File: config.mk
export PLATFORM = ihp-sg13g2
export DESIGN_NAME = if_fetch_unit
export DESIGN_NICKNAME = d
export VERILOG_FILES = /design/src/rtl/if_fetch_unit_pkg.sv /design/src/rtl/if_fetch_unit_fetch_fifo.sv /design/src/rtl/if_fetch_unit.sv
export SDC_FILE = /design/constraint.sdc
export NUM_CORES = 1
export LEC_CHECK = 0
export ABC_AREA = 1
export BUFFER_PORTS_ARGS = -buffer_cell sg13g2_buf_2
export CAP_MARGIN = 20
export CORE_UTILIZATION = 59
export DETAILED_ROUTE_END_ITERATION = 10
export GPL_TIMING_DRIVEN = 0
export PLACE_DENSITY = 0.82
export SLEW_MARGIN = 10
export SYNTH_ARGS = -nofsm -noshare
export SYNTH_HDL_FRONTEND = slang
export SYNTH_HIERARCHICAL = 1
export SYNTH_SLANG_ARGS = --single-unit
File: constraint.sdc
create_clock -name i_clk -period 3.7 [get_ports i_clk]
set_input_delay 0.37 -clock i_clk [delete_from_list [all_inputs] [get_ports i_clk]]
set_output_delay 0.37 -clock i_clk [all_outputs]
set_load 0.01 [all_outputs]
File: src/rtl/if_fetch_unit_pkg.sv
// if_fetch_unit_pkg: shared RV32I constants for the fetch stage and register file
package if_fetch_unit_pkg;
    localparam int RF_ADD_SIZE = 5;
    localparam int XLEN = 32;
    localparam logic [31:0] NOP_INSTR = 32'h0000_0013;
    localparam logic [31:0] RESET_PC_DEFAULT = 32'h0000_0000;
endpackage

File: src/rtl/if_fetch_unit_fetch_fifo.sv
// fetch_fifo: synchronous FIFO with flush (flush wins over push) and occupancy count
module fetch_fifo
    import if_fetch_unit_pkg::*;
#(
    parameter int WIDTH = 2 * XLEN,
    parameter int DEPTH = 4
) (
    input  logic                     clk,
    input  logic                     rst,
    input  logic                     push,
    input  logic                     pop,
    input  logic                     flush,
    input  logic [WIDTH-1:0]         wdata,
    output logic [WIDTH-1:0]         rdata,
    output logic                     full,
    output logic                     empty,
    output logic [$clog2(DEPTH):0]   count
);
    localparam int AW = $clog2(DEPTH);
    logic [WIDTH-1:0] mem [DEPTH];
    logic [AW-1:0] rd_ptr, wr_ptr;
    logic [AW:0] cnt;
    logic do_push, do_pop;
    assign do_pop = pop && !empty;
    assign do_push = push && (!full || do_pop);
    assign full = cnt == (AW+1)'(DEPTH);
    assign empty = cnt == '0;
    assign count = cnt;
    assign rdata = mem[rd_ptr];
    // pointer and occupancy bookkeeping; pointers wrap naturally at DEPTH
    always_ff @(posedge clk or posedge rst) begin
        if (rst) begin
            rd_ptr <= '0;
            wr_ptr <= '0;
            cnt <= '0;
        end else if (flush) begin
            rd_ptr <= '0;
            wr_ptr <= '0;
            cnt <= '0;
        end else begin
            wr_ptr <= do_push ? wr_ptr + 1'b1 : wr_ptr;
            rd_ptr <= do_pop ? rd_ptr + 1'b1 : rd_ptr;
            cnt <= cnt + (AW+1)'(do_push) - (AW+1)'(do_pop);
        end
    end
    // storage write; contents need no reset since occupancy gates every read
    always_ff @(posedge clk) begin
        if (do_push && !flush) mem[wr_ptr] <= wdata;
    end
endmodule

File: src/rtl/if_fetch_unit.sv
// if_fetch_unit: RV32I fetch stage with credit-limited requests, response buffer and redirect squash
module if_fetch_unit
    import if_fetch_unit_pkg::*;
#(
    parameter int          XLEN = if_fetch_unit_pkg::XLEN,
    parameter logic [31:0] RESET_PC = RESET_PC_DEFAULT,
    parameter int          BUF_DEPTH = 4,
    parameter int          MAX_OUTSTANDING = 2
) (
    input  logic            i_clk,
    input  logic            i_rst,
    output logic            o_imem_req,
    output logic [XLEN-1:0] o_imem_addr,
    input  logic            i_imem_gnt,
    input  logic            i_imem_rvalid,
    input  logic [XLEN-1:0] i_imem_rdata,
    input  logic            i_if_stall,
    input  logic            i_redirect,
    input  logic [XLEN-1:0] i_redirect_pc,
    output logic            o_id_valid,
    output logic [XLEN-1:0] o_id_instr,
    output logic [XLEN-1:0] o_id_pc,
    output logic [XLEN-1:0] o_id_pc_plus4
);
    localparam int CW = $clog2(BUF_DEPTH + MAX_OUTSTANDING) + 1;
    localparam int FW = $clog2(BUF_DEPTH) + 1;
    localparam int QW = $clog2(MAX_OUTSTANDING) + 1;
    logic [XLEN-1:0] fetch_pc, pcq_head;
    logic [CW-1:0] live, drop, live_dec, live_nxt, drop_nxt;
    logic started, accept, keep, discard, pop;
    logic [FW-1:0] buf_count;
    logic [QW-1:0] pcq_count;
    logic buf_full, buf_empty, pcq_full, pcq_empty;
    logic [2*XLEN-1:0] buf_head;
    assign o_imem_req = started && !i_redirect
        && (CW'(buf_count) + live < CW'(BUF_DEPTH))
        && (live + drop < CW'(MAX_OUTSTANDING));
    assign o_imem_addr = fetch_pc;
    assign accept = o_imem_req && i_imem_gnt;
    assign keep = i_imem_rvalid && drop == '0;
    assign discard = i_imem_rvalid && drop != '0;
    assign pop = o_id_valid && !i_if_stall;
    assign o_id_valid = !buf_empty;
    assign o_id_instr = o_id_valid ? buf_head[XLEN-1:0] : XLEN'(NOP_INSTR);
    assign o_id_pc = o_id_valid ? buf_head[2*XLEN-1:XLEN] : '0;
    assign o_id_pc_plus4 = o_id_pc + XLEN'(4);
    // same-cycle response settles against the old totals before a redirect moves live into drop
    always_comb begin
        live_dec = live + CW'(accept) - CW'(keep);
        live_nxt = i_redirect ? '0 : live_dec;
        drop_nxt = i_redirect ? drop - CW'(discard) + live_dec : drop - CW'(discard);
    end
    // fetch PC and in-flight accounting; started holds req low until the first cycle out of reset
    always_ff @(posedge i_clk or posedge i_rst) begin
        if (i_rst) begin
            started <= 1'b0;
            fetch_pc <= XLEN'(RESET_PC);
            live <= '0;
            drop <= '0;
        end else begin
            started <= 1'b1;
            fetch_pc <= i_redirect ? i_redirect_pc : accept ? fetch_pc + XLEN'(4) : fetch_pc;
            live <= live_nxt;
            drop <= drop_nxt;
        end
    end
    fetch_fifo #(.WIDTH(2 * XLEN), .DEPTH(BUF_DEPTH)) u_buf (
        .clk   (i_clk),
        .rst   (i_rst),
        .push  (keep),
        .pop   (pop),
        .flush (i_redirect),
        .wdata ({pcq_head, i_imem_rdata}),
        .rdata (buf_head),
        .full  (buf_full),
        .empty (buf_empty),
        .count (buf_count)
    );
    fetch_fifo #(.WIDTH(XLEN), .DEPTH(MAX_OUTSTANDING)) u_pcq (
        .clk   (i_clk),
        .rst   (i_rst),
        .push  (accept),
        .pop   (i_imem_rvalid),
        .flush (1'b0),
        .wdata (fetch_pc),
        .rdata (pcq_head),
        .full  (pcq_full),
        .empty (pcq_empty),
        .count (pcq_count)
    );
    a_rvalid_tracked: assert property (@(posedge i_clk) disable iff (i_rst)
        i_imem_rvalid |-> (live + drop) != '0);
    a_addr_aligned: assert property (@(posedge i_clk) disable iff (i_rst)
        o_imem_addr[1:0] == 2'b00);
    a_pcq_in_sync: assert property (@(posedge i_clk) disable iff (i_rst)
        CW'(pcq_count) == live + drop);
    a_no_overflow: assert property (@(posedge i_clk) disable iff (i_rst)
        !(keep && buf_full && !pop) && !(accept && pcq_full) && !(i_imem_rvalid && pcq_empty));
endmodule

======== Word-level counts from Yosys, hierarchy flattened ========
Memories as Yosys holds them, arrays and structs flattened.
Index checks and enable logic that the tools add are counted.
storage, ports and cells
  register bits ........................... 52
  memories kept ........................... 2
  word-level logic and storage cells ...... 74
  bits of input ports ..................... 70
  bits in writable memories ............... 320
  output and inout bits ................... 130
memory list
  memory     words  width  rd ports  clocked after memory_dff  write ports  line                            text
  u_buf.mem  4      64     1         0                         1            if_fetch_unit_fetch_fifo.sv:20  logic [WIDTH-1:0] mem [DEPTH];
  u_pcq.mem  2      32     1         0                         1            if_fetch_unit_fetch_fifo.sv:20
cells by class
  equality and inequality tests ........... 2
  add/subtract/negate cells ............... 16
  $lt $le $gt $ge ......................... 2
  mux-type cells .......................... 15
  reductions and logical operators ........ 27
operator list
  operator                                                               number
  32-bit two-way mux                                                     4
  32-bit by 3-bit adder with 32-bit output (second input constant)       2
  1-bit logical AND                                                      12
  4-bit adder                                                            2
  2-bit two-way mux                                                      4
  4-bit two-way mux                                                      2
  4-bit by 1-bit subtractor with 4-bit output                            2
  1-bit logical NOT                                                      6
  2-bit nonzero test                                                     3
  2-bit by 1-bit adder with 2-bit output (second input constant)         2
  3-bit by 4-bit adder with 4-bit output                                 1
  4-bit by 1-bit adder with 4-bit output                                 1
  4-bit logical NOT                                                      1
  4-bit by 2-bit < comparator with 1-bit output (second input constant)  1
  4-bit by 3-bit < comparator with 1-bit output (second input constant)  1
  1-bit two-way mux                                                      4
  4-bit nonzero test                                                     1
  3-bit by 1-bit adder with 3-bit output                                 1
  3-bit == test (second input constant)                                  1
  3-bit logical NOT                                                      1
  3-bit two-way mux                                                      1
  3-bit by 1-bit subtractor with 3-bit output                            1
  1-bit adder (second input constant)                                    2
  2-bit by 1-bit adder with 2-bit output                                 1
  other kinds (4)                                                        5

======== Depth between registers and ports, before layout ========
Gate-level depths: netlist (run 1).
  word-level depth ........................ 9
  mapped depth ............................ 29
  mapped depth without buffers ............ 27

======== Modules after synthesis ========
The synthesis (run 1) kept the hierarchy.
modules (own cells, without submodules)
  module               cells an instance  area an instance (um^2)  times used  sequential area each (um^2)
  fetch_fifo at u_buf  1315               22454.4                  1           12884.1
  if_fetch_unit        494                5995.7                   1           2008.5
  fetch_fifo at u_pcq  316                5617.4                   1           3331.2

======== Least setup slack after synthesis (run 1) ========
Ideal clock, no wire load.
  kind .................................... flip-flop to output port
  from .................................... register u_buf.rd_ptr[1]
  to ...................................... output port o_id_pc_plus4[31]
  stages on the path, launching flop included .. 22
  setup slack ............................. 0.649 ns
  required time ........................... 3.330 ns
  buffers on the path ..................... 3
  data arrival time ....................... 2.681 ns
  cells stage by stage .................... dfrbpq_1 -> buf_1 -> buf_1 -> buf_1 -> a21oi_1 -> a22oi_1 -> nand3_1 -> nor2_1 -> nand2_1 -> nor2_1 -> nand2_1 -> nor2_2 -> nand2_1 -> nor2_2 -> nand4_1 -> nor3_1 -> nand4_1 -> nor3_1 -> nand4_1 -> nor3_2 -> nand4_1 -> xnor2_1
between the ends
  longest elaborated chain between the ends .. 3
RTL lines
  element                                   line                            text
  start: declaration                        if_fetch_unit_fetch_fifo.sv:21  logic [AW-1:0] rd_ptr, wr_ptr;
  start signal: assignment                  if_fetch_unit_fetch_fifo.sv:42  rd_ptr <= do_pop ? rd_ptr + 1'b1 : rd_ptr;
  memory read 4 x 64 bit                    -
  named net buf_head[35]                    if_fetch_unit.sv:34             logic [2*XLEN-1:0] buf_head;
  32-bit two-way mux                        if_fetch_unit.sv:45             assign o_id_pc = o_id_valid ? buf_head[2*XLEN-1:XLEN] : '0;
  32-bit by 3-bit adder with 32-bit output  if_fetch_unit.sv:46             assign o_id_pc_plus4 = o_id_pc + XLEN'(4);
  end: declaration                          if_fetch_unit.sv:23             output logic [XLEN-1:0] o_id_pc_plus4
The timed path passes the listed nets, and every way through them passes these cells.

======== Worst setup path after layout (run 1) ========
  from .................................... register u_buf.rd_ptr[0]
  to ...................................... output port o_id_pc_plus4[9]
The elaborated chain is that of the path after synthesis.

==> run metrics, run 1 <==
status=complete, but fails checks; failing checks=negative setup slack; drc violations=0; Worst Skew=~13 ps; gr ovfl total=0; P&R area growth vs syn=26.0%; main flop type after synthesis=dfrbpq_1; CTS tree=built; crit path launch type=register; post-route ant nets=0; final hold vios=0; H-tree levels=3; DIE AREA=75,800 sq um; CP arrival=3490 ps; CTS root buf=buf_8; Crit Path Class=register to output port; Worst Slack Setup Final=-162 ps; Post-layout nets=3,016; Simple-Gate Fraction of Synth Area=17.6%; pwr dens=265 nW/um^2; max-cap violations=0; CP peak stage delay=210 ps; Final Max Tran Viols=0; Ant. Diodes=0; hold path cells=3; Cell Area, Synth=34,100 sq um; CTS Buf Count=56; IO Port Bufs=around 200; Clock Latency Late Sink=roughly 330 ps; slowest CP cell=dfrbpq_2; most common cell in the netlist=nand2_1; Die Span X=between 200 and 300 um; vias in the first global route=~17k; final WL=82,400 um; Max VDD drop=8.74 mV; first-pass GRT wire length=122,000 um; R2R Path End=u_buf/mem[0][61]; share of the synthesized area in the top cell type=53.5%; DR vias/cell=around 6; mux cell area share after synthesis=~1.9%; cells after synthesis=about 2.1k; drt first pass iters=5; top cells by area, synth=dfrbpq_1 53%, nand2_1 10%, o21ai_1 9.4%, a21oi_1 4.2%, inv_1 2.9%; clk buf depth=3; die height=275 um; final core utilization=75.1%; crit path capture type=output port; largest net degree at the start of global routing=9; antenna violations before repair=0; tap cells=0; sequential share of the synthesized area=53.5%; RSZ-0062 raised after global routing=yes; Hold Startpoint=i_redirect_pc[7]; Slew @ Worst Pin=roughly 550 ps; top sig layer=Metal5; maximum fanout along the worst path=8; WP data required=3330 ps; Hold Crit Class=input port to register; HPWL after DPL=60,900 um; WL Metal2=a little over 40,000 um; share of cells above drive strength 1=between 10% and 20%; CTS Sinks=372; FMAX=259 MHz; reg2reg start=u_buf/count[2]; max-fanout violation count=0; post-synthesis compound-gate area fraction=16.4%; syn_area_per_cell=16.0 sq um; Final setup viols=10; most frequent CP cell=buf_1; WL Metal4=about 7500 um; via total after detailed routing=between 15k and 20k; largest family of logic cells by synthesized area=simple AND/OR/NAND/NOR gates; Post-synth top cells=489 x nand2_1, 372 x dfrbpq_1, 353 x o21ai_1; core area=~57,000 sq um; area leader, netlist=dfrbpq_1; Initial DRC Count=approximately 1.2k; Reg2Reg Setup Slack=280 ps; drt wl/cell=28.0 um; post-synthesis xor/xnor area fraction=1.70%; max_slew headroom=about four fifths; starting density of the core=59.6%; Total GRT Usage=13.4%; final worst path period need=3860 ps; hold endpoint=o_imem_addr[7]; setup_tns=-839 ps; IO Pins=200; CTS clk-pin slew, worst paths=30 ps; Yosys reg bits=roughly 370; pre-CTS setup slack=-1520 ps; post-synthesis cell type count=33; Reg2Reg Depth=20; Site Rows=between 60 and 70; P_leak=1190 nW; Yosys Warn Count=5; Final GP Congestion=0.561; Tcrit/Tclk final=104%; Detail Route Metal3 WL=34,000 um
timing repair:
item,CTS,global route
hold buffers,0,0
setup endpoints to repair,24,60
pin swaps,13,19
setup buffers,56,72
gates resized for setup,62,34
stage by stage:
| stage | instances | area (sq um) | hold slack (ps) | total power [mW] |
|---|---|---|---|---|
| after detailed placement | 2782 | 39200 | 280 | 8.15 |
| after floorplan | 2444 | 36400 | 267 | 7.62 |
| after global placement | 2642 | 38200 | 277 | 8.02 |
| after global routing | 2946 | 42900 | 203 | 11.7 |
| after CTS | 2894 | 42300 | 203 | 11.3 |
| final | 2946 | 42900 | 233 | 11.4 |
layout make-up:
class	count	area, sq um
inverter	185	1030
multi-input combinational	1421	12900
timing repair buffer	448	3890
clock buffer	57	2390
fill	2414	14200
tie	323	2340
sequential	372	18200
buffer	139	2110
clock inverter	1	10.9
cells in the final DEF (no fill, tap or decap), types with 6 or more instances in the layout:
cell	instances
nor3_1	6
nand3_1	38
nand2_2	67
inv_1	176
tiehi	321
nor3_2	11
nor2b_1	50
a21oi_1	155
nand4_1	11
xor2_1	9
inv_2	7
buf_4	36
o21ai_1	353
nand2b_1	12
nor2_1	46
nand2_1	479
buf_1	272
buf_2	233
buf_8	41
mux2_1	36
dfrbpq_1	367
a22oi_1	87
xnor2_1	31
nor2_2	14
buf_16	62
layer usage:
metal,vias to the layer above,track usage (%)
Metal1,8629,-
Metal2,8298,33.8
Metal3,965,20.1
Metal4,19,1.46
Metal5,-,0
sequential cells by signal, indices dropped and copies added (netlist names), 2 cells and up:
name,count
u_buf/mem,256
live,4
u_pcq/count,2
u_buf/rd_ptr,2
u_pcq/mem,64
drop,4
u_buf/count,3
o_imem_addr,32
u_buf/wr_ptr,2
critical path: cells and delay by family (launching register included):
family | cells | cell delay (ps)
AND/OR/NAND/NOR | 6 | 520
buffers and inverters | 27 | 2160
AO/OA/AOI/OAI | 2 | 140
flip-flops | 1 | 210
XOR/XNOR | 1 | 110
cell families after synthesis:
group | count (synthesis)
other | 4
AOI/OAI and AO/OA | 599
DFF | 372
xor gates and xnor gates | 40
muxes | 36
and+or+nand+nor | 746
buffers and inverters | 328
worst max-delay path by stage:
stage / from / to / cells after the start
final: u_buf/rd_ptr[0] / o_id_pc_plus4[9] / 36
after global routing: u_buf/rd_ptr[0] / o_id_pc_plus4[25] / 33
after CTS: u_buf/rd_ptr[0] / o_id_pc_plus4[25] / 34
after detailed placement: u_buf/rd_ptr[0] / o_id_pc_plus4[31] / 25
after global placement: u_buf/rd_ptr[1] / o_id_pc_plus4[31] / 22
after floorplan: u_buf/rd_ptr[1] / o_id_pc_plus4[31] / 21
power breakdown:
group / switching [mW] / internal [mW] / total [mW]
Clock: 1.15 / 2.06 / 3.21
Sequential: 0.232 / 6.24 / 6.47
Combinational: 1.00 / 0.716 / 1.72
Total: 2.38 / 9.01 / 11.4
(Power assumes the default switching activity.)
==> run 2, diff against run 1 <==
--- a/config.mk
+++ b/config.mk
@@ -5,13 +5,13 @@
 export SDC_FILE = /design/constraint.sdc
 export NUM_CORES = 1
 export LEC_CHECK = 0
-export ABC_AREA = 1
+export ABC_AREA = 0
 export BUFFER_PORTS_ARGS = -buffer_cell sg13g2_buf_2
 export CAP_MARGIN = 20
 export CORE_UTILIZATION = 59
 export DETAILED_ROUTE_END_ITERATION = 10
 export GPL_TIMING_DRIVEN = 0
-export PLACE_DENSITY = 0.82
+export PLACE_DENSITY = 0.8
 export SLEW_MARGIN = 10
 export SYNTH_ARGS = -nofsm -noshare
 export SYNTH_HDL_FRONTEND = slang
==> run metrics, run 2 <==
starting density of the core=60.3% (was 59.6%); gr ovfl total=0 (unchanged); H-tree levels=3 (unchanged); CTS Sinks=372 (unchanged); worst hold margin=216 ps (was 233 ps); Post-layout nets=2,145 (was 3,016); P&R area growth vs syn=21.8% (was 26.0%); DIE AREA=75,000 sq um (was 75,800 sq um); crit path launch type=register (unchanged); CTS tree=built (unchanged); Biggest register=u_buf/mem (unchanged); Final Total Pwr=10.0 mW (was 11.4 mW); Setup crit start=u_buf/count[1] (was u_buf/rd_ptr[0]); DR vias/cell=5.90 (was 6.08); max-cap violations=0 (unchanged); status=completed (was complete, but fails checks); drt first pass iters=5 (unchanged); cells after synthesis=1,402 (was 2,125); Clock Latency Late Sink=320 ps (was 330 ps); IO Port Bufs=197 (was 198); CTS Buf Count=56 (unchanged); Cell Chain, Critical Path=buf_8 > buf_1 > nor3_1 > buf_4 > buf_2 > buf_1 > buf_2 > buf_1 > buf_2 > buf_1 > nor2_1 > buf_8 > or2_2 > o21ai_1 > or4_2 > buf_16 > buf_4 > buf_16 > buf_2 > mux2_1; number of flip-flops under the largest register name=256 (unchanged); Placed Area=38,400 sq um (was 39,200 sq um); Reg2Reg Depth=20 (unchanged); Slew @ Worst Pin=437 ps (was 550 ps); reg2reg start=u_buf/count[1] (was u_buf/count[2]); Site Rows=62 (was 63); vias in the first global route=13.1k (was 17.3k); Yosys Warn Count=5 (unchanged); R2R Path End=u_buf/mem[2][22] (was u_buf/mem[0][61]); hold path cells=3 (unchanged); # fillers=2,224 (was 2,414); CP arrival=3670 ps (was 3490 ps); final core utilization=73.4% (was 75.1%); die height=274 um (was 275 um); Initial DRC Count=547 (was 1,201); Total GRT Usage=10.9% (was 13.4%); DP Cell Count=2,013 (was 2,782); largest net degree at the start of global routing=9 (unchanged); share of cells above drive strength 1=17.7% (was 16.5%); post-route ant nets=0 (unchanged); WP data required=3890 ps (was 3330 ps); CTS root buf=buf_8 (unchanged); max-fanout violation count=0 (unchanged); crit path capture type=register (was output port); syn_area_per_cell=24.0 sq um (was 16.0 sq um); Cell Area, Synth=33,600 sq um (was 34,100 sq um); clk buf depth=3 (unchanged); final hold vios=0 (unchanged); Crit Path Class=register to register (was register to output port); Final setup viols=0 (was 10); Tcrit/Tclk final=94.1% (was 104%); RSZ-0062 raised after global routing=yes (unchanged); Worst Slack Setup Final=219 ps (was -162 ps); Hold Crit Class=input port to register (unchanged); Ant. Diodes=0 (unchanged); via total after detailed routing=12.2k (was 17.9k); most frequent cells in the layout=372 x dfrbpq_1, 349 x mux2_1, 321 x tiehi (was 479 x nand2_1, 367 x dfrbpq_1, 353 x o21ai_1); IO Pins=200 (unchanged); drt wl/cell=30.9 um (was 28.0 um); CP peak stage delay=220 ps (was 210 ps); Final Max Tran Viols=0 (unchanged); tap cells=0 (unchanged); final worst path period need=3480 ps (was 3860 ps); hold endpoint=o_imem_addr[17] (was o_imem_addr[7]); P_leak=1240 nW (was 1190 nW); CTS clk-pin slew, worst paths=30 ps (about the same); pwr dens=245 nW/um^2 (was 265 nW/um^2); maximum fanout along the worst path=8 (unchanged); final WL=64,200 um (was 82,400 um); Worst Skew=10.9 ps (was 13.4 ps); HPWL after DPL=49,700 um (was 60,900 um); design area=41,000 sq um (was 42,900 sq um); commonest non-fill, non-tap cell in the layout=dfrbpq_1 (was nand2_1); Final GP Congestion=0.561 (about the same); Max VDD drop=2.83 mV (was 8.74 mV); pre-CTS setup slack=-623 ps (was -1520 ps); drc violations=0 (unchanged); slowest CP cell=dfrbpq_1 (was dfrbpq_2); first-pass GRT wire length=96,700 um (was 122,000 um); core area=55,800 sq um (was 57,200 sq um); max_slew headroom=82.6% (was 78.0%); Layout Cells excl Fill=2,075 (was 2,946); CTS Hold Bufs=0 (unchanged); antenna violations before repair=1 (was 0); Hold Startpoint=i_redirect_pc[17] (was i_redirect_pc[7]); FMAX=287 MHz (was 259 MHz); setup_tns=0 ps (was -839 ps); Reg2Reg Setup Slack=220 ps (was 280 ps); Die Span X=274 um (was 275 um)
==> run 2: layout make-up <==
cell class              count  area, sq um  share of cell area (%)
multi-input cells         887        13600                    33.3
clock buffers              57         2390                    5.83
flip-flops and latches    372        18200                    44.5
repair buffers            292         2580                    6.31
inverters                  40          220                   0.536
clock inverters             1         10.9                  0.0266
plain buffers              99         1540                    3.76
tie cells                 327         2370                    5.79
==> run 2: worst max-delay path by stage <==
| stage | to | slack (ps) | cells past startpoint |
|---|---|---|---|
| after global placement | o_id_pc_plus4[31] | 330 | 14 |
| after floorplan | o_id_pc_plus4[31] | 1050 | 14 |
| final | u_buf/mem[2][22] | 220 | 20 |
| after detailed placement | u_buf/mem[2][22] | -620 | 20 |
| after CTS | o_id_pc_plus4[31] | 4 | 17 |
| after global routing | u_buf/mem[3][56] | -0.9 | 20 |
==> run 2: repair_timing <==
item / 4_1_cts / 5_1_grt
pin swaps: 1 / 0
setup buffers: 2 / 2
resized for setup: 12 / 20
endpoints found under the setup margin: 219 / 196
==> run 2: layer usage <==
layer | up-vias | routed length (um) | GRT usage, %
Metal1 | 6412 | - | -
Metal2 | 5607 | 34700 | 27.0
Metal3 | 216 | 28300 | 17.3
Metal4 | 0 | 1200 | 0.0794
Metal5 | - | 0 | 0
==> run 2: power by group <==
| part | total [mW] | internal, mW | switching (mW) |
|---|---|---|---|
| sequential | 5.98 | 5.85 | 0.133 |
| clock | 3.19 | 2.06 | 1.13 |
| combinational | 0.858 | 0.459 | 0.399 |
| total | 10.0 | 8.37 | 1.67 |
==> run 2: worst max-delay path: cells and delay by family, from the launching register on <==
| kind | cells | cell delay (ps) |
|---|---|---|
| AND/OR/NAND/NOR | 4 | 640 |
| buffers and inverters | 14 | 2090 |
| flip-flops | 1 | 220 |
| AO/OA/AOI/OAI | 1 | 190 |
| multiplexers | 1 | 200 |
==> run 3, diff against run 2 <==
--- a/config.mk
+++ b/config.mk
@@ -5,7 +5,7 @@
 export SDC_FILE = /design/constraint.sdc
 export NUM_CORES = 1
 export LEC_CHECK = 0
-export ABC_AREA = 0
+export ABC_AREA = 1
 export BUFFER_PORTS_ARGS = -buffer_cell sg13g2_buf_2
 export CAP_MARGIN = 20
 export CORE_UTILIZATION = 59
==> run metrics, run 3 (synthesis results as in run 1) <==
reg2reg start=live[2] (was u_buf/count[1]); CTS Buf Count=56 (unchanged); gr ovfl total=0 (unchanged); CTS clk-pin slew, worst paths=30 ps (about the same); Layout Cells excl Fill=3,015 (was 2,075); most frequent cells in the layout=478 x nand2_1, 367 x dfrbpq_1, 353 x o21ai_1 (was 372 x dfrbpq_1, 349 x mux2_1, 321 x tiehi); Switch Pwr=2.43 mW (was 1.67 mW); DIE AREA=75,800 sq um (was 75,000 sq um); Final Total Pwr=11.5 mW (was 10.0 mW); crit path launch type=register (unchanged); Final Max Tran Viols=0 (unchanged); Setup crit start=u_buf/count[1] (unchanged); most frequent CP cell=buf_1; Final setup viols=10 (was 0); clk buf depth=3 (unchanged); Clock power frac=28.2% (was 31.8%); Die Span X=275 um (was 274 um); final core utilization=76.4% (was 73.4%); Ant. Diodes=0 (unchanged); Final GP Congestion=0.565 (was 0.561); final WL=87,100 um (was 64,200 um); maximum fanout along the worst path=8 (unchanged); tap cells=0 (unchanged); HPWL after DPL=61,100 um (was 49,700 um); Setup crit end=o_id_pc_plus4[14] (was u_buf/mem[2][22]); FMAX=238 MHz (was 287 MHz); CP arrival=3840 ps (was 3670 ps); max_slew headroom=76.9% (was 82.6%); core area=57,200 sq um (was 55,800 sq um); die height=275 um (was 274 um); design area=43,600 sq um (was 41,000 sq um); WP data required=3330 ps (was 3890 ps); Initial DRC Count=1,494 (was 547); CP peak stage delay=250 ps (was 220 ps); Placed Area=39,200 sq um (was 38,400 sq um); Reg2Reg Depth=20 (unchanged); FF/Latch Area=18,200 sq um (about the same); H-tree levels=3 (unchanged); # fillers=2,340 (was 2,224); via total after detailed routing=18.4k (was 12.2k); sw frac=21.2% (was 16.6%); Total GRT Usage=14.4% (was 10.9%); largest net degree at the start of global routing=9 (unchanged); drc violations=0 (unchanged); failing checks=negative setup slack; commonest non-fill, non-tap cell in the layout=nand2_1 (was dfrbpq_1); Worst Skew=10.2 ps (was 10.9 ps); first-pass GRT wire length=129,000 um (was 96,700 um); Seq pwr share=56.4% (was 59.6%); starting density of the core=59.6% (was 60.3%); Biggest register=u_buf/mem (unchanged); drt first pass iters=5 (unchanged); P&R area growth vs syn=28.1% (was 21.8%); vias in the first global route=18.0k (was 13.1k); slowest CP cell=dfrbpq_2 (was dfrbpq_1); status=complete, but fails checks (was completed); Crit Path Class=register to output port (was register to register); CTS tree=built (unchanged); DR vias/cell=6.10 (was 5.90); Site Rows=63 (was 62); Worst Slack Setup Final=-506 ps (was 219 ps); Comb pwr share=15.4% (was 8.6%); Max VDD drop=8.07 mV (was 2.83 mV); max-cap violations=0 (unchanged); post-route ant nets=0 (unchanged); RSZ-0062 raised after global routing=yes (unchanged); CTS root buf=buf_8 (unchanged); Slew @ Worst Pin=579 ps (was 437 ps); worst hold margin=234 ps (was 216 ps); drt wl/cell=28.9 um (was 30.9 um); IO Port Bufs=198 (was 197); P_leak=1170 nW (was 1240 nW); final hold vios=0 (unchanged); Internal=9.03 mW (was 8.37 mW); final worst path period need=4210 ps (was 3480 ps); number of flip-flops under the largest register name=256 (unchanged); IO Pins=200 (unchanged); Hold Crit Class=input port to register (unchanged); Reg2Reg Setup Slack=330 ps (was 220 ps); share of cells above drive strength 1=16.4% (was 17.7%); Post-layout nets=3,085 (was 2,145); DP Cell Count=2,783 (was 2,013); antenna violations before repair=0 (was 1); R2R Path End=u_pcq/mem[0][27] (was u_buf/mem[2][22]); CTS Sinks=372 (unchanged); pwr dens=262 nW/um^2 (was 245 nW/um^2); footprint of the multi-input gates=13,000 sq um (was 13,600 sq um); crit path capture type=output port (was register); Clock Latency Late Sink=330 ps (was 320 ps); max-fanout violation count=0 (unchanged); Tcrit/Tclk final=114% (was 94.1%)
## run 3: cell types whose count changed in the layout (fill, tap and decap cells not counted), moves of 68 or more
cell     change
o21ai_1    +310
nand2_1    +423
nand2_2     +68
a21oi_1    +128
a22oi_1     +74
buf_1      +238
mux2_1     -313
inv_1      +137
## run 3: power by group through the flow
stage                     logic, mW  clock network (mW)  registers [mW]
after floorplan                1.17                   0            6.45
after detailed placement       1.64                   0            6.50
after global placement         1.54                   0            6.49
final                          1.76                3.23            6.47
after CTS                      1.71                3.20            6.46
after global routing           1.94                3.35            6.51
## run 3: final cells by class
type,count,share of cell area (%)
plain buffers,139,5.00
flip-flops and latches,372,41.8
tie cells,323,5.37
clock inverters,1,0.0249
repair buffers,517,10.3
clock buffers,57,5.48
inverters,185,2.37
multi-input cells,1421,29.7
## run 3: stage by stage
step	setup TNS [ps]	setup WS, ps
2_1_floorplan	0	649
3_3_place_gp	-4390	-736
3_5_place_dp	-8900	-1160
4_1_cts	-32.5	-27.3
5_1_grt	-4900	-687
6_report	-1640	-506
## run 3: critical path, delay by kind of cell, from the launching register on
kind	cells	cell delay, ps
buffers and inverters	27	2230
AND/OR/NAND/NOR	12	950
flip-flops	1	250
AO/OA/AOI/OAI	1	60
## run 3: worst min path at each step
stage                     startpoint          endpoint  slack, ps  depth (start not counted)
floorplan           u_buf/mem[0][17]  u_buf/mem[0][17]        270                          2
global placement    u_buf/mem[0][29]  u_buf/mem[0][29]        280                          2
detailed placement   u_pcq/mem[1][9]   u_pcq/mem[1][9]        280                          2
CTS                 i_redirect_pc[7]    o_imem_addr[7]        200                          3
global route        i_redirect_pc[7]    o_imem_addr[7]        190                          3
finish              i_redirect_pc[7]    o_imem_addr[7]        230                          3
## run 3: layer usage
| layer | vias to the layer above | wire [um] | share of wire (%) | track usage [%] |
|---|---|---|---|---|
| Metal1 | 8789 | - | - | - |
| Metal2 | 8510 | 42700 | 49 | 36.3 |
| Metal3 | 1077 | 34900 | 40 | 20.7 |
| Metal4 | 10 | 9340 | 11 | 2.61 |
| Metal5 | - | 98 | 0.11 | 0 |
## run 3: timing repair
action	CTS	global route
hold endpoints to repair	0	0
pin swaps	14	19
hold buffers	0	0
endpoints found under the setup margin	15	19
gates resized for setup	74	43
setup buffers	185	63
